$ cat src/rtl/cdb_arbiter_pkg.sv
// Shared constants and index helpers for the common data bus arbiter.
package cdb_arbiter_pkg;

  localparam int unsigned DEF_NUM_SRC = 2;
  localparam int unsigned DEF_DATA_W  = 32;
  localparam int unsigned DEF_TAG_W   = 32;

  // Rob tag value meaning "no dependency"; such results are never broadcast.
  localparam int unsigned NO_TAG = 0;

  // (a + b) modulo n, valid for a, b < n.
  function automatic int unsigned wrap_add(input int unsigned a, input int unsigned b,
                                           input int unsigned n);
    int unsigned s;
    s = a + b;
    return (s >= n) ? (s - n) : s;
  endfunction

  // (idx + 1) modulo n.
  function automatic int unsigned wrap_inc(input int unsigned idx, input int unsigned n);
    return wrap_add(idx, 1, n);
  endfunction

endpackage

$ cat src/rtl/cdb_arbiter_rr_picker.sv
// Combinational round-robin picker: first set request at or after i_ptr, wrapping.
module cdb_arbiter_rr_picker
  import cdb_arbiter_pkg::*;
#(
  parameter  int unsigned N  = 2,
  localparam int unsigned IW = $clog2(N)
) (
  input  logic [N-1:0]  i_req,
  input  logic [IW-1:0] i_ptr,
  output logic [N-1:0]  o_grant,
  output logic [IW-1:0] o_idx,
  output logic          o_any
);

  logic [IW-1:0] w_cand;

  // Scan N positions starting at the pointer; the first occupied one wins.
  always_comb begin
    o_grant = '0;
    o_idx   = '0;
    o_any   = 1'b0;
    w_cand  = '0;
    for (int unsigned off = 0; off < N; off++) begin
      w_cand = IW'(wrap_add(32'(i_ptr), off, N));
      if (!o_any && i_req[w_cand]) begin
        o_any           = 1'b1;
        o_idx           = w_cand;
        o_grant[w_cand] = 1'b1;
      end
    end
  end

endmodule

$ cat src/rtl/cdb_arbiter.sv
// Common data bus arbiter: one hold slot per producer, round-robin grant,
// one registered broadcast beat per cycle.
module cdb_arbiter
  import cdb_arbiter_pkg::*;
#(
  parameter  int unsigned NUM_SRC = DEF_NUM_SRC,
  parameter  int unsigned DATA_W  = DEF_DATA_W,
  parameter  int unsigned TAG_W   = DEF_TAG_W,
  localparam int unsigned SRC_W   = $clog2(NUM_SRC),
  localparam int unsigned CNT_W   = $clog2(NUM_SRC + 1)
) (
  input  logic                        clk,
  input  logic                        rst,
  input  logic                        flush,
  input  logic [NUM_SRC-1:0]          req_valid,
  input  logic [NUM_SRC*TAG_W-1:0]    req_tag,
  input  logic [NUM_SRC*DATA_W-1:0]   req_data,
  output logic [NUM_SRC-1:0]          req_ready,
  output logic                        cdb_valid,
  output logic [TAG_W-1:0]            cdb_tag,
  output logic [DATA_W-1:0]           cdb_data,
  output logic [SRC_W-1:0]            cdb_src,
  output logic [CNT_W-1:0]            pending
);

  logic [NUM_SRC-1:0] r_hv;
  logic [TAG_W-1:0]   r_ht [NUM_SRC];
  logic [DATA_W-1:0]  r_hd [NUM_SRC];
  logic [SRC_W-1:0]   r_rr_ptr;

  logic               r_cdb_valid;
  logic [TAG_W-1:0]   r_cdb_tag;
  logic [DATA_W-1:0]  r_cdb_data;
  logic [SRC_W-1:0]   r_cdb_src;

  logic [TAG_W-1:0]   w_req_tag  [NUM_SRC];
  logic [DATA_W-1:0]  w_req_data [NUM_SRC];
  logic [NUM_SRC-1:0] w_grant;
  logic [NUM_SRC-1:0] w_xfer;
  logic [SRC_W-1:0]   w_gnt_idx;
  logic               w_any;
  logic [CNT_W-1:0]   w_pending;

  // Split the flat request buses into per-source fields.
  always_comb begin
    for (int unsigned i = 0; i < NUM_SRC; i++) begin
      w_req_tag[i]  = req_tag[i*TAG_W +: TAG_W];
      w_req_data[i] = req_data[i*DATA_W +: DATA_W];
    end
  end

  cdb_arbiter_rr_picker #(
    .N (NUM_SRC)
  ) u_picker (
    .i_req   (r_hv),
    .i_ptr   (r_rr_ptr),
    .o_grant (w_grant),
    .o_idx   (w_gnt_idx),
    .o_any   (w_any)
  );

  // A slot accepts when empty or draining this cycle; never during reset or flush.
  assign req_ready = (rst || flush) ? '0 : (~r_hv | w_grant);
  assign w_xfer    = req_valid & req_ready;

  // Hold slots: refill on transfer (tag zero leaves the slot empty), clear on grant.
  always_ff @(posedge clk or posedge rst) begin
    if (rst) begin
      r_hv <= '0;
      for (int unsigned i = 0; i < NUM_SRC; i++) begin
        r_ht[i] <= '0;
        r_hd[i] <= '0;
      end
    end else if (flush) begin
      r_hv <= '0;
    end else begin
      for (int unsigned i = 0; i < NUM_SRC; i++) begin
        if (w_xfer[i]) begin
          r_hv[i] <= (w_req_tag[i] != TAG_W'(NO_TAG));
          r_ht[i] <= w_req_tag[i];
          r_hd[i] <= w_req_data[i];
        end else if (w_grant[i]) begin
          r_hv[i] <= 1'b0;
        end
      end
    end
  end

  // Broadcast register and round-robin pointer; idle edges keep the last beat's fields.
  always_ff @(posedge clk or posedge rst) begin
    if (rst) begin
      r_cdb_valid <= 1'b0;
      r_cdb_tag   <= '0;
      r_cdb_data  <= '0;
      r_cdb_src   <= '0;
      r_rr_ptr    <= '0;
    end else if (flush) begin
      r_cdb_valid <= 1'b0;
      r_cdb_tag   <= '0;
      r_cdb_data  <= '0;
      r_cdb_src   <= '0;
      r_rr_ptr    <= '0;
    end else begin
      r_cdb_valid <= w_any;
      if (w_any) begin
        r_cdb_tag  <= r_ht[w_gnt_idx];
        r_cdb_data <= r_hd[w_gnt_idx];
        r_cdb_src  <= w_gnt_idx;
        r_rr_ptr   <= SRC_W'(wrap_inc(32'(w_gnt_idx), NUM_SRC));
      end
    end
  end

  // Occupied slot count.
  always_comb begin
    w_pending = '0;
    for (int unsigned i = 0; i < NUM_SRC; i++) begin
      if (r_hv[i]) w_pending = w_pending + CNT_W'(1);
    end
  end

  assign cdb_valid = r_cdb_valid;
  assign cdb_tag   = r_cdb_tag;
  assign cdb_data  = r_cdb_data;
  assign cdb_src   = r_cdb_src;
  assign pending   = w_pending;

endmodule

$ cat config.mk
export PLATFORM = asap7
export DESIGN_NAME = cdb_arbiter
export DESIGN_NICKNAME = d
export VERILOG_FILES = /design/src/rtl/cdb_arbiter_pkg.sv /design/src/rtl/cdb_arbiter_rr_picker.sv /design/src/rtl/cdb_arbiter.sv
export SDC_FILE = /design/constraint.sdc
export NUM_CORES = 1
export LEC_CHECK = 0
export BUFFER_PORTS_ARGS = -buffer_cell BUFx2_ASAP7_75t_R
export CELL_PAD_IN_SITES_DETAIL_PLACEMENT = 1
export CELL_PAD_IN_SITES_GLOBAL_PLACEMENT = 1
export CORE_MARGIN = 2
export CORE_UTILIZATION = 46
export CORNER = BC
export DETAILED_ROUTE_END_ITERATION = 8
export PLACE_DENSITY = 0.88
export SLEW_MARGIN = 30
export SYNTH_ARGS = -nofsm -noshare
export SYNTH_HDL_FRONTEND = slang
export SYNTH_SLANG_ARGS = --single-unit
$ cat constraint.sdc
# times in ps, capacitances in fF
create_clock -name clk -period 610 [get_ports clk]
set_clock_uncertainty 5 [all_clocks]
set_input_delay 122 -clock clk [delete_from_list [all_inputs] [get_ports clk]]
set_output_delay 122 -clock clk [all_outputs]
set_load 1 [all_outputs]
$ cat asap7_excerpts/config.mk
# Some lines of asap7/config.mk
# A value set with ?= is a default, which the design's own settings replace.
export DONT_USE_CELLS          = *x1p*_ASAP7* *xp*_ASAP7*
export DONT_USE_CELLS          += SDF* ICG*
export IO_PLACER_H             ?= M4
export IO_PLACER_V             ?= M5
export PLACE_DENSITY ?= 0.60
export MIN_ROUTING_LAYER       ?= M2
export MIN_CLK_ROUTING_LAYER   ?= M4
export MAX_ROUTING_LAYER       ?= M7
$ cat asap7_excerpts/tech.lef
# Some lines of asap7/lef/asap7_tech_1x_201209.lef
LAYER M1
  TYPE ROUTING ;
  DIRECTION VERTICAL ;
  PITCH 0.036 ;
  WIDTH 0.018 ;
END M1
LAYER M2
  TYPE ROUTING ;
  DIRECTION HORIZONTAL ;
  WIDTH 0.018 ;
  PITCH 0.045 0.036 ;
END M2
LAYER M3
  TYPE ROUTING ;
  DIRECTION VERTICAL ;
  PITCH 0.036 ;
  WIDTH 0.018 ;
END M3
LAYER M4
  TYPE ROUTING ;
  DIRECTION HORIZONTAL ;
  PITCH 0.048 ;
  WIDTH 0.024 ;
END M4
LAYER M5
  TYPE ROUTING ;
  DIRECTION VERTICAL ;
  PITCH 0.048 ;
  WIDTH 0.024 ;
END M5
LAYER M6
  TYPE ROUTING ;
  DIRECTION HORIZONTAL ;
  PITCH 0.064 ;
  WIDTH 0.032 ;
END M6
LAYER M7
  TYPE ROUTING ;
  DIRECTION VERTICAL ;
  PITCH 0.064 ;
  WIDTH 0.032 ;
  TYPE ROUTING ;
  DIRECTION VERTICAL ;
END M7
# Some lines of asap7/lef/asap7sc7p5t_28_R_1x_220121a.lef
SITE asap7sc7p5t
  CLASS CORE ;
  SIZE 0.054 BY 0.270 ;
END asap7sc7p5t
$ cat asap7_excerpts/setRC.tcl
# Some lines of asap7/setRC.tcl
# Resistance in kohm and capacitance in fF, per um of wire. Final timing uses extracted values instead.
set_layer_rc -layer M2 -resistance 4.62311E-02 -capacitance 1.84542E-01
set_layer_rc -layer M3 -resistance 3.63251E-02 -capacitance 1.53955E-01
set_layer_rc -layer M4 -resistance 2.03083E-02 -capacitance 1.89434E-01
set_layer_rc -layer M5 -resistance 1.93005E-02 -capacitance 1.71593E-01
set_layer_rc -layer M6 -resistance 1.18619E-02 -capacitance 1.76146E-01
set_layer_rc -layer M7 -resistance 1.25311E-02 -capacitance 1.47030E-01
set_wire_rc -signal -resistance 3.23151E-02 -capacitance 1.73323E-01
set_wire_rc -clock -resistance 5.13971E-02 -capacitance 1.44549E-01
$ cat asap7_excerpts/cells.lib
/* Parts of the Liberty data used for synthesis and timing (excerpt, values as in the source).
   Cells: for some kinds of gate, the type with the most total area after synthesis (run 1). It also
   covers part of the worst setup path after layout (run 1). Some of that path's arcs have their
   delay table, with only the index points near the path's slews and loads. All files have the units
   and conditions of the first. Other cells, attributes and tables are omitted. */
/* asap7/lib/NLDM/asap7sc7p5t_INVBUF_RVT_FF_nldm_220122.lib.gz */
library (asap7sc7p5t_INVBUF_RVT_FF_nldm_211120) {
  delay_model : table_lookup;
  capacitive_load_unit (1,ff);
  leakage_power_unit : "1pW";
  time_unit : "1ps";
  voltage_unit : "1V";
  input_threshold_pct_fall : 50;
  input_threshold_pct_rise : 50;
  nom_temperature : 0;
  nom_voltage : 0.77;
  output_threshold_pct_fall : 50;
  output_threshold_pct_rise : 50;
  slew_lower_threshold_pct_fall : 10;
  slew_lower_threshold_pct_rise : 10;
  slew_upper_threshold_pct_fall : 90;
  slew_upper_threshold_pct_rise : 90;
  operating_conditions (PVT_0P77V_0C) {
    process : 1;
    temperature : 0;
    voltage : 0.77;
  }
  lu_table_template (delay_template_7x7_x1) {
    variable_1 : input_net_transition;
    variable_2 : total_output_net_capacitance;
  }
  cell (BUFx2_ASAP7_75t_R) {
    area : 0.0729;
    pin (Y) {
      direction : output;
      function : "A";
      max_capacitance : 92.16;
      timing () {
        related_pin : "A";
        timing_sense : positive_unate;
        timing_type : combinational;
        cell_fall (delay_template_7x7_x1) {
          index_1 ("5, 10");
          index_2 ("1.44, 2.88, 5.76");
          values ( \
            "13.3951, 15.6055, 19.421", \
            "15.033, 17.2451, 21.0313" \
          );
        }
      }
    }
    pin (A) {
      direction : input;
      capacitance : 0.577042;
    }
  }
  cell (INVx1_ASAP7_75t_R) {
    area : 0.04374;
    leakage_power () {
      value : 32.6162;
    }
    pin (Y) {
      direction : output;
      function : "!A";
      max_capacitance : 46.08;
    }
    pin (A) {
      direction : input;
      capacitance : 0.683716;
    }
  }
}
/* asap7/lib/NLDM/asap7sc7p5t_OA_RVT_FF_nldm_211120.lib.gz */
library (asap7sc7p5t_OA_RVT_FF_nldm_211120) {
  cell (OA31x2_ASAP7_75t_R) {
    area : 0.2187;
    leakage_power () {
      value : 137.086;
    }
    pin (Y) {
      direction : output;
      function : "(A1 * B1) + (A2 * B1) + (A3 * B1)";
      max_capacitance : 92.16;
    }
    pin (A1) {
      direction : input;
      capacitance : 0.976859;
    }
    pin (A2) {
      direction : input;
      capacitance : 0.981166;
    }
    pin (A3) {
      direction : input;
      capacitance : 1.15869;
    }
    pin (B1) {
      direction : input;
      capacitance : 0.556164;
    }
  }
}
/* asap7/lib/NLDM/asap7sc7p5t_SIMPLE_RVT_FF_nldm_211120.lib.gz */
library (asap7sc7p5t_SIMPLE_RVT_FF_nldm_250407) {
  lu_table_template (delay_template_7x7) {
    variable_1 : input_net_transition;
    variable_2 : total_output_net_capacitance;
  }
  cell (AND2x2_ASAP7_75t_R) {
    area : 0.08748;
    pin (Y) {
      direction : output;
      function : "(A * B)";
      max_capacitance : 92.16;
      timing () {
        related_pin : "B";
        timing_sense : positive_unate;
        timing_type : combinational;
        cell_fall (delay_template_7x7) {
          index_1 ("10, 20");
          index_2 ("1.44, 2.88, 5.76");
          values ( \
            "15.5715, 17.8149, 21.6388", \
            "18.7696, 20.9977, 24.8384" \
          );
        }
      }
    }
    pin (A) {
      direction : input;
      capacitance : 0.565527;
    }
    pin (B) {
      direction : input;
      capacitance : 0.577011;
    }
  }
  cell (NAND2x1_ASAP7_75t_R) {
    area : 0.08748;
    cell_leakage_power : 73.0228;
    leakage_power () {
      value : 73.0228;
    }
    pin (Y) {
      direction : output;
      function : "(!A) + (!B)";
      max_capacitance : 46.08;
    }
    pin (A) {
      direction : input;
      capacitance : 1.07898;
    }
    pin (B) {
      direction : input;
      capacitance : 1.08055;
    }
  }
  cell (OR2x2_ASAP7_75t_R) {
    area : 0.08748;
    cell_leakage_power : 106.799;
    leakage_power () {
      value : 106.799;
    }
    pin (Y) {
      direction : output;
      function : "(A) + (B)";
      max_capacitance : 92.16;
    }
    pin (A) {
      direction : input;
      capacitance : 0.574119;
    }
    pin (B) {
      direction : input;
      capacitance : 0.572042;
    }
  }
  cell (OR3x2_ASAP7_75t_R) {
    area : 0.10206;
    pin (Y) {
      direction : output;
      function : "(A) + (B) + (C)";
      max_capacitance : 92.16;
      timing () {
        related_pin : "B";
        timing_sense : positive_unate;
        timing_type : combinational;
        cell_fall (delay_template_7x7) {
          index_1 ("20, 40, 80, 160");
          index_2 ("2.88, 5.76, 11.52");
          values ( \
            "30.1221, 34.8466, 42.7785", \
            "34.3458, 39.1263, 47.0778", \
            "40.9262, 45.8467, 53.9963", \
            "51.3454, 56.4928, 64.7899" \
          );
        }
      }
    }
    pin (A) {
      direction : input;
      capacitance : 0.654571;
    }
    pin (B) {
      direction : input;
      capacitance : 0.613134;
    }
    pin (C) {
      direction : input;
      capacitance : 0.643408;
    }
  }
}
/* asap7/lib/NLDM/asap7sc7p5t_SEQ_RVT_FF_nldm_220123.lib */
library (asap7sc7p5t_SEQ_RVT_FF_nldm_220123) {
  lu_table_template (delay_template_7x7) {
    variable_1 : input_net_transition;
    variable_2 : total_output_net_capacitance;
  }
  cell (DFFASRHQNx1_ASAP7_75t_R) {
    area : 0.37908;
    leakage_power () {
      value : 190.671;
    }
    pin (QN) {
      direction : output;
      function : "IQN";
      max_capacitance : 46.08;
      timing () {
        related_pin : "CLK";
        timing_sense : non_unate;
        timing_type : rising_edge;
        cell_fall (delay_template_7x7) {
          index_1 ("10, 20, 40");
          index_2 ("5.76, 11.52, 23.04");
          values ( \
            "57.9249, 73.4601, 101.169", \
            "60.73, 76.2625, 103.966", \
            "64.8754, 80.4174, 108.155" \
          );
        }
      }
    }
    pin (CLK) {
      direction : input;
      capacitance : 0.503152;
    }
    pin (D) {
      direction : input;
      capacitance : 0.623429;
    }
    pin (RESETN) {
      direction : input;
      capacitance : 0.802909;
    }
    pin (SETN) {
      direction : input;
      capacitance : 1.16446;
    }
    ff (IQN,IQNN) {
      clear : "!SETN";
      clocked_on : "CLK";
      next_state : "!D";
      preset : "!RESETN";
    }
  }
}
### The excerpt's cells in the synthesized netlist (run 1)

Instances and area
* DFFASRHQNx1: number 197, total area 74.679 µm²
* OA31x2: number 62, total area 13.559 µm²
* NAND2x1: number 126, total area 11.022 µm²
* INVx1: number 137, total area 5.992 µm²
* OR2x2: number 65, total area 5.686 µm²
* BUFx2: number 14, total area 1.021 µm²
* OR3x2: number 1, total area 0.102 µm²
* AND2x2: number 1, total area 0.087 µm²
* other types (21): number 343, total area 34.350 µm²
* all cells: number 946, total area 146.500 µm²

### Cell delays on the worst setup path of the routed design (run 1)

With extracted wires. A load is pins plus wire; the timer also models wire resistance, so a delay can differ from the table's value at that load.

* path kind: reg-to-output
* launch clock arrival: 62.7 ps

Arc by arc
* DFFASRHQNx1: arc CLK->QN, transitions rise->fall, input wire delay 0.0 ps, slew at the input 13.7 ps, fanout 8, load capacitance 9.58 fF, cell delay 68.4 ps
* OR3x2: arc B->Y, transitions fall->fall, input wire delay 0.8 ps, slew at the input 62.6 ps, fanout 2, load capacitance 3.53 fF, cell delay 39.0 ps
* AND2x2: arc B->Y, transitions fall->fall, input wire delay 0.3 ps, slew at the input 16.9 ps, fanout 1, load capacitance 0.81 fF, cell delay 16.8 ps
* BUFx2: arc A->Y, transitions fall->fall, input wire delay 0.1 ps, slew at the input 6.1 ps, fanout 1, load capacitance 1.34 fF, cell delay 13.5 ps

* arrival: 201.8 ps
* required time: 483.0 ps
* slack: 281.2 ps

==> results.sh, run 1 <==
export IMPL_status="finished, final reports clean"
export IMPL_cts_root_buffer="BUFx4"
export IMPL_finalCritPeriodShare=0.539
export IMPL_yosys_warnings=1
export IMPL_combPwrFrac=0.242
export IMPL_drtAntennaViolNets=0
export IMPL_core_sq_um=312
export IMPL_p_switching_uw=387
export IMPL_ctsHoldBuffers=0
export IMPL_io_pins=203
export IMPL_arrival_ps=202
export IMPL_intPower_uw=901
export IMPL_seq_area_frac_synth=0.510
export IMPL_synth_cell_types=29
export IMPL_fp_dieW_microns=21.8
export IMPL_drv_slew=0
export IMPL_insertion_delay_ps=65
export IMPL_cts_resized=0
export IMPL_ir_worst_vdd_v=0.00220
export IMPL_num_vias=9820
export IMPL_most_common_layout_cells="204 x BUFx2, 197 x DFFASRHQNx1, 197 x TIEHIx1"
export IMPL_cts_setup_buffers=0
export IMPL_gp_congestion=0.546
export IMPL_p_sw_frac=0.300
export IMPL_dieArea_sq_um=477
export IMPL_finalSetupViolCount=0
export IMPL_seqCellArea_sq_um=74.7
export IMPL_detailed_place_hpwl_microns=2480
export IMPL_routedWlPerCell_microns=2.40
export IMPL_fp_row_count=65
export IMPL_drt_iter0_markers=227
export IMPL_nFillCells=2163
export IMPL_wl_m4_microns=316
export IMPL_rsz0062_at_grt="no"
export IMPL_fin_tns_setup_ps=0
export IMPL_fp_dieH_microns=21.8
export IMPL_ys_seq_elements=197
export IMPL_grt_usage=0.0870
export IMPL_grt_pass1_wl_microns=5290
export IMPL_drv_cap=0
export IMPL_crit_fanout=8
export IMPL_cts_path_max_buffers=2
export IMPL_numCtsBuffers=17
export IMPL_grt_max_degree=90
export IMPL_final_hold_violation_count=0
export IMPL_power_leakage_uw=0.0831
export IMPL_drc_errors=0
export IMPL_start_util=0.470
export IMPL_synth_area_sq_um=147
export IMPL_seq_power_share=0.449
export IMPL_cts_htree_levels=4
export IMPL_final_common_cell="BUFx2"
export IMPL_hold_ws_ps=43.6
export IMPL_slew_limit_headroom=0.312
export IMPL_required_ps=483
export IMPL_io_buffers=202
export IMPL_maxClockFrequency_mhz=3040
export IMPL_drtPass1Iterations=3
export IMPL_drive_gt1_frac=0.393
export IMPL_tightest_slew_ps=220
export IMPL_crit_type="flop to primary output"
export IMPL_gr_total_overflow=0
export IMPL_clkPwrFrac=0.309
export IMPL_fin_crit_ps=329
export IMPL_antennaDiodeCount=0
export IMPL_multi_input_area_sq_um=59.0
export IMPL_crit_path_start_kind="flop"
export IMPL_syn_area_per_cell_sq_um=0.155
export IMPL_clkTransAtPathRegs_ps=15
export IMPL_wl_m3_microns=1720
export IMPL_area_growth_syn_to_layout_pct=19.9
export IMPL_wl_m2_microns=1230
export IMPL_clock_sink_count=197
export IMPL_hold_path_class="flop to flop"
export IMPL_finalNetCount=1444
export IMPL_p_total_uw=1290
export IMPL_grt_pass1_vias=9475
export IMPL_synthCells=946
export IMPL_p_per_area_mw_per_mm2=7330
export IMPL_totalWireLength_microns=3490
export IMPL_via_per_inst=6.75
export IMPL_cts_tree="built"
export IMPL_worstSetupEndpointType="primary output"
-- Yosys cell counts, drive strengths merged --
master,count,area share
XOR2,1,0.0011
AO32,1,0.00080
AO222,2,0.0024
AO211,2,0.0032
OR3,1,0.00070
DFFASRHQN,197,0.51
AND3,63,0.038
AOI21,2,0.0016
AND2,1,0.00060
OA31,62,0.093
NAND2,126,0.075
TIEHI,1,0.00030
OR5,8,0.0064
NAND3,1,0.0020
NOR2,65,0.039
OA211,1,0.00080
OA21,128,0.089
OR2,65,0.039
INV,138,0.041
OR4,10,0.0070
BUF,67,0.047
AO21,3,0.0018
AO33,1,0.0010
-- power groups by stage --
stage / Clock [uW] / Sequential (uW) / Combinational, uW
2_1_floorplan: 0 / 588 / 241
3_3_place_gp: 0 / 587 / 304
3_5_place_dp: 0 / 588 / 309
4_1_cts: 402 / 579 / 311
5_1_grt: 414 / 582 / 328
6_report: 398 / 578 / 312
-- cells by family (layout without fill, tap and decap cells) --
| logic type | count (synthesis) | count (layout) | share of synthesized area |
|---|---|---|---|
| AOI/OAI and AO/OA | 202 | 202 | 0.193 |
| and+or+nand+nor | 340 | 340 | 0.208 |
| DFF | 197 | 197 | 0.510 |
| xor gates and xnor gates | 1 | 1 | 0.00109 |
| buffers and inverters | 205 | 387 | 0.0881 |
| other | 1 | 197 | 0.000299 |
-- sequential cells by signal, summed over array words and instances (netlist names) --
signal	cells
r_hv	2
cdb_data	32
r_ht	64
cdb_src	1
r_rr_ptr	1
cdb_valid	1
r_hd	64
cdb_tag	32
-- worst paths after layout --
path / cells after the start / to / startpoint / slack (ps)
max reg2reg: 5 / r_hd[16] / r_hv[1] / 297
min reg2reg: 2 / r_ht[31] / r_ht[31] / 44
min in group asynchronous: 2 / cdb_tag[23] / rst / 68
max: 3 / req_ready[0] / r_hv[1] / 281
min: 2 / r_ht[31] / r_ht[31] / 44
max in group asynchronous: 5 / cdb_tag[29] / rst / 384
-- critical path: stages (launching register included) --
cell	delay (ps)
DFFASRHQNx1	68
OR3x2	39
AND2x2	17
BUFx2	14
-- metal layers --
layer  vias to the layer above  part of all wire  track usage
M1                        3562                 -            -
M2                        5536              0.35        0.180
M3                         563              0.49        0.178
M4                         159             0.091       0.0291
M5                           0             0.064       0.0389
M6                           0                 0            0
M7                           -                 0            0
-- final cells by class --
type	count	area share
sequential	197	0.425
multi-input combinational	543	0.336
timing repair buffer	217	0.100
tie	197	0.0490
inverter	138	0.0347
clock buffer	23	0.0246
tap	130	0.0216
clock inverter	9	0.00880
-- metrics by stage --
step	worst slack (ps)	cell area, sq um	util	instances
after floorplan	111	155	-	1142
after global placement	261	168	0.539	1416
after detailed placement	244	168	0.539	1416
after CTS	280	174	0.557	1448
after global routing	274	176	0.563	1454
final	281	176	0.563	1454
(Power assumes the default switching activity.)
==> run 2, diff against run 1 <==
--- a/config.mk
+++ b/config.mk
@@ -9,10 +9,10 @@
 export CELL_PAD_IN_SITES_DETAIL_PLACEMENT = 1
 export CELL_PAD_IN_SITES_GLOBAL_PLACEMENT = 1
 export CORE_MARGIN = 2
-export CORE_UTILIZATION = 46
+export CORE_UTILIZATION = 42
 export CORNER = BC
 export DETAILED_ROUTE_END_ITERATION = 8
-export PLACE_DENSITY = 0.88
+export PLACE_DENSITY = 0.85
 export SLEW_MARGIN = 30
 export SYNTH_ARGS = -nofsm -noshare
 export SYNTH_HDL_FRONTEND = slang
==> constraint.sdc (replaced) <==
# times in ps, capacitances in fF
create_clock -name clk -period 280 [get_ports clk]
set_clock_uncertainty 5 [all_clocks]
set_input_delay 56 -clock clk [delete_from_list [all_inputs] [get_ports clk]]
set_output_delay 56 -clock clk [all_outputs]
set_load 1 [all_outputs]
==> run 2 against run 1 <==
Register-to-register slack got worse by 260 ps. Clock-buffer cell count fell by 2. Critical path depth did not move. Sequential cell count did not move. Largest power group unchanged. Non-clock buffer count rose by 75. Final area rose by 2.8%. Die area rose by 7.8%.
==> results.sh, run 2 (synthesis gave the netlist of run 1 again) <==
export IMPL_status="finished, final reports clean"
export IMPL_cts_htree_levels=4
export IMPL_drt_iter0_markers=218
export IMPL_reg2regPathDepth=5
export IMPL_gr_total_overflow=0
export IMPL_crit_type="flop to primary output"
export IMPL_routedWlPerCell_microns=2.41
export IMPL_final_common_cell="BUFx2"
export IMPL_fin_crit_ps=266
export IMPL_r2r_slack_ps=35
export IMPL_gp_congestion=0.565
export IMPL_arrival_ps=205
export IMPL_cts_root_buffer="BUFx4"
export IMPL_reg_top3="r_hd: 64 flops, r_ht: 64 flops"
export IMPL_clock_sink_count=197
export IMPL_hold_ws_ps=4.60
export IMPL_fin_cells=1535
export IMPL_cts_setup_buffers=0
export IMPL_clkTransAtPathRegs_ps=15
export IMPL_busiest_layer="M3"
export IMPL_required_ps=219
export IMPL_placed_cells=1439
export IMPL_start_util=0.430
export IMPL_gr_usage_m4=0.0306
export IMPL_grt_pass1_wl_microns=5550
export IMPL_crit_path_start_kind="flop"
export IMPL_drive_gt1_frac=0.425
export IMPL_slew_limit_headroom=0.572
export IMPL_numCtsBuffers=17
export IMPL_cts_path_max_buffers=2
export IMPL_drc_errors=0
export IMPL_tightest_slew_ps=137
export IMPL_antennaDiodeCount=0
export IMPL_min_from="req_tag[41]"
export IMPL_insertion_delay_ps=66
export IMPL_maxClockFrequency_mhz=3770
export IMPL_area_growth_syn_to_layout_pct=23.3
export IMPL_r2r_start="r_hv[1]"
export IMPL_totalWireLength_microns=3710
export IMPL_nFillCells=2325
export IMPL_drtPass1Iterations=4
export IMPL_hold_end="r_ht[9]"
export IMPL_cts_resized=0
export IMPL_fp_dieH_microns=22.7
export IMPL_dieArea_sq_um=514
export IMPL_p_total_uw=2810
export IMPL_crit_fanout=8
export IMPL_hold_path_class="input pin to flop"
export IMPL_via_per_inst=6.56
export IMPL_finalNetCount=1519
export IMPL_p_per_area_mw_per_mm2=15600
export IMPL_grtUsagem2=0.178
export IMPL_finalCritPeriodShare=0.948
export IMPL_use_m3=0.180
export IMPL_grt_usage=0.0860
export IMPL_r2r_end="r_ht[61]"
export IMPL_ir_worst_vdd_v=0.00516
export IMPL_io_pins=203
export IMPL_grt_max_degree=66
export IMPL_finalSetupViolCount=0
export IMPL_drv_slew=0
export IMPL_fp_dieW_microns=22.7
export IMPL_drv_cap=0
export IMPL_final_hold_violation_count=0
export IMPL_fp_row_count=68
export IMPL_cts_tree="built"
export IMPL_detailed_place_hpwl_microns=2680
export IMPL_num_vias=10100
export IMPL_io_buffers=202
export IMPL_core_sq_um=341
export IMPL_rsz0062_at_grt="no"
export IMPL_grt_pass1_vias=9781
export IMPL_drtAntennaViolNets=0
export IMPL_most_common_layout_cells="267 x BUFx2, 197 x DFFASRHQNx1, 197 x TIEHIx1"
export IMPL_ctsHoldBuffers=52
export IMPL_hold_depth=2
export IMPL_worstSetupEndpointType="primary output"
export IMPL_fin_tns_setup_ps=0
export IMPL_power_leakage_uw=0.0862
==> run 2: cell types whose count changed in the layout (fill, tap and decap cells not counted), sizes merged <==
cell and change:
CKINVDC -1, BUF +73, INV +3
==> run 2: metal layers <==
metal  vias up  wire length (microns)
M2        5646                   1320
M5           0                    209
M4         159                    323
M6           0                      0
M7           -                      0
M1        3712                      -
M3         550                   1860
==> run 2: area by class of cell <==
cell class	count	area, sq um	area share
Clock inverter	11	1.46	0.00807
Clock buffer	21	4.08	0.0226
Timing Repair Buffer	292	22.7	0.126
Multi-Input combinational cell	543	59.0	0.327
Inverter	138	6.11	0.0338
Tie cell	197	8.62	0.0477
Tap cell	136	3.97	0.0220
Sequential cell	197	74.7	0.413
==> run 2: how the worst max path moves through the flow <==
stage	start	cells after the start	slack, ps	endpoint
floorplan	rst	1	37	cdb_data[0]
global placement	r_hv[1]	5	50	r_ht[61]
detailed placement	r_hv[1]	5	44	r_ht[61]
CTS	r_hv[1]	3	14	req_ready[0]
global route	r_hv[1]	3	7	req_ready[0]
finish	r_hv[1]	3	14	req_ready[0]
==> run 2: worst max-delay path, stage by stage, from the launching register on <==
cell	delay (ps)
DFFASRHQNx1	68
OR3x2	38
AND2x2	18
BUFx2	15
==> run 2: metrics by stage <==
stage          setup WS [ps]  instance area (sq um)   util
2_1_floorplan           37.5                    155      -
3_3_place_gp            49.8                    170  0.500
3_5_place_dp            44.2                    170  0.500
4_1_cts                 13.9                    180  0.527
5_1_grt                 7.42                    181  0.530
6_report                14.5                    181  0.530
==> run 2: power breakdown <==
| group | switching, uW | total [uW] | internal (uW) | leakage (uW) |
|---|---|---|---|---|
| clock network | 421 | 854 | 433 | 0.00467 |
| registers | 113 | 1260 | 1140 | 0.0237 |
| logic | 324 | 703 | 379 | 0.0578 |
==> run 3, diff against run 2 <==
--- a/config.mk
+++ b/config.mk
@@ -9,10 +9,11 @@
 export CELL_PAD_IN_SITES_DETAIL_PLACEMENT = 1
 export CELL_PAD_IN_SITES_GLOBAL_PLACEMENT = 1
 export CORE_MARGIN = 2
-export CORE_UTILIZATION = 42
+export CORE_UTILIZATION = 43
 export CORNER = BC
+export CTS_BUF_LIST = BUFx2_ASAP7_75t_R
 export DETAILED_ROUTE_END_ITERATION = 8
-export PLACE_DENSITY = 0.85
+export PLACE_DENSITY = 0.86
 export SLEW_MARGIN = 30
 export SYNTH_ARGS = -nofsm -noshare
 export SYNTH_HDL_FRONTEND = slang
==> run 3 against run 2 <==
Non-clock buffer count grew 34. Die area fell by 1.9%. Register-to-register slack better by 6 ps. Sequential cell count unchanged. Hold slack improved by 2.5 ps. Final area fell by 0.19%. Fmax is 0.96% lower. Cell count is 2.1% higher. Via count increased by 1.8%. First-iteration DRC count down 9.6%. Largest power group unchanged.
==> results.sh, run 3 (synthesis gave the netlist of run 1 again) <==
export IMPL_cts_tree="built"
export IMPL_crit_path_start_kind="flop"
export IMPL_final_common_cell="BUFx2"
export IMPL_fin_crit_ps=268
export IMPL_required_ps=219
export IMPL_io_buffers=202
export IMPL_cts_root_buffer="BUFx2"
export IMPL_fp_row_count=67
export IMPL_hold_path_class="input pin to flop"
export IMPL_io_pins=203
export IMPL_fin_tns_setup_ps=0
export IMPL_routedWlPerCell_microns=2.39
export IMPL_antennaDiodeCount=0
export IMPL_wl_m3_microns=1880
export IMPL_drc_errors=0
export IMPL_fp_dieW_microns=22.5
export IMPL_p_total_uw=2480
export IMPL_totalWireLength_microns=3750
export IMPL_fin_cells=1567
export IMPL_status="finished, final reports clean"
export IMPL_insertion_delay_ps=68
export IMPL_grt_pass1_vias=9891
export IMPL_core_sq_um=332
export IMPL_arrival_ps=207
export IMPL_drv_cap=0
export IMPL_p_per_area_mw_per_mm2=13800
export IMPL_slowest_stage="DFFASRHQNx1"
export IMPL_dieArea_sq_um=504
export IMPL_via_per_inst=6.54
export IMPL_drt_iter0_markers=197
export IMPL_finalNetCount=1553
export IMPL_finalCritPeriodShare=0.957
export IMPL_detailed_place_hpwl_microns=2620
export IMPL_ir_worst_vdd_v=0.00337
export IMPL_drtAntennaViolNets=0
export IMPL_most_common_layout_cells="317 x BUFx2, 197 x DFFASRHQNx1, 197 x TIEHIx1"
export IMPL_slew_limit_headroom=0.628
export IMPL_placed_cells=1438
export IMPL_rsz0062_at_grt="no"
export IMPL_wl_m4_microns=387
export IMPL_reg_top3="r_hd: 64 flops, r_ht: 64 flops"
export IMPL_cts_setup_buffers=0
export IMPL_drv_slew=0
export IMPL_clock_sink_count=197
export IMPL_gr_total_overflow=0
export IMPL_cts_path_max_buffers=2
export IMPL_critPathMaxStageDelay_ps=72
export IMPL_path_cells="OR3x2, AND2x2, BUFx2"
export IMPL_num_vias=10200
export IMPL_top_layer="M5"
export IMPL_nFillCells=2356
export IMPL_clkTransAtPathRegs_ps=38
export IMPL_drtPass1Iterations=3
export IMPL_crit_fanout=8
export IMPL_wl_m2_microns=1250
export IMPL_finalSetupViolCount=0
export IMPL_drive_gt1_frac=0.439
export IMPL_crit_type="flop to primary output"
export IMPL_maxClockFrequency_mhz=3730
export IMPL_tightest_slew_ps=119
export IMPL_gp_congestion=0.544
export IMPL_grt_pass1_wl_microns=5510
export IMPL_worstSetupEndpointType="primary output"
export IMPL_power_leakage_uw=0.0842
export IMPL_grt_max_degree=66
export IMPL_start_util=0.441
export IMPL_fp_dieH_microns=22.5
export IMPL_numCtsBuffers=17
export IMPL_grt_usage=0.0858
export IMPL_final_hold_violation_count=0
export IMPL_area_growth_syn_to_layout_pct=23.1
export IMPL_cts_htree_levels=4
run 3: final cells by class:
type                    instances  area [sq um]  area share
clock buffers                  18          1.31     0.00728
clock inverters                14          1.62     0.00898
inverters                     138          6.11      0.0339
multi-input cells             543          59.0       0.327
flip-flops and latches        197          74.7       0.414
well taps                     134          3.91      0.0217
tie cells                     197          8.62      0.0478
repair buffers                326          25.0       0.139
run 3: power breakdown:
group	leakage, uW	internal, uW	switching [uW]	total [uW]
logic	0.0588	386	326	712
clock network	0.00167	124	392	517
registers	0.0237	1140	114	1250
run 3: layer usage:
layer  track usage  vias up
M6               0        0
M4          0.0300      170
M1               -     3780
M7               0        -
M3           0.180      633
M2           0.174     5665
M5          0.0346        0
run 3: final timing paths:
check                             start            to  slack [ps]  cells past startpoint
max in group asynchronous           rst      r_hd[53]         165                      4
hold reg to reg                r_ht[63]   cdb_tag[31]          40                      2
setup / recovery                r_hv[1]  req_ready[0]          12                      3
setup reg to reg                r_hv[0]   cdb_tag[18]          41                      5
min in group asynchronous           rst      r_ht[52]          13                      3
hold / removal             req_data[27]      r_hd[59]           7                      3
run 3: what timing repair did:
action,4_1_cts,5_1_grt
gates resized for setup,0,0
hold endpoints to repair,68,30
hold buffers,67,30
run 3: worst max-delay path, delay by kind of cell, from the launching register on:
family,cells,cell delay [ps]
flip-flops,1,72
AND/OR/NAND/NOR,2,56
buffers and inverters,1,15
run 3: stage by stage:
| step | util | setup slack, ps | area [sq um] | hold slack, ps |
|---|---|---|---|---|
| detailed placement | 0.513 | 51.3 | 170 | 43.8 |
| global route | 0.543 | 1.67 | 180 | 0.0755 |
| global placement | 0.513 | 53.4 | 170 | 43.0 |
| finish | 0.543 | 11.9 | 180 | 7.10 |
| floorplan | - | 37.5 | 155 | 41.9 |
| CTS | 0.536 | 8.08 | 178 | 1.64 |
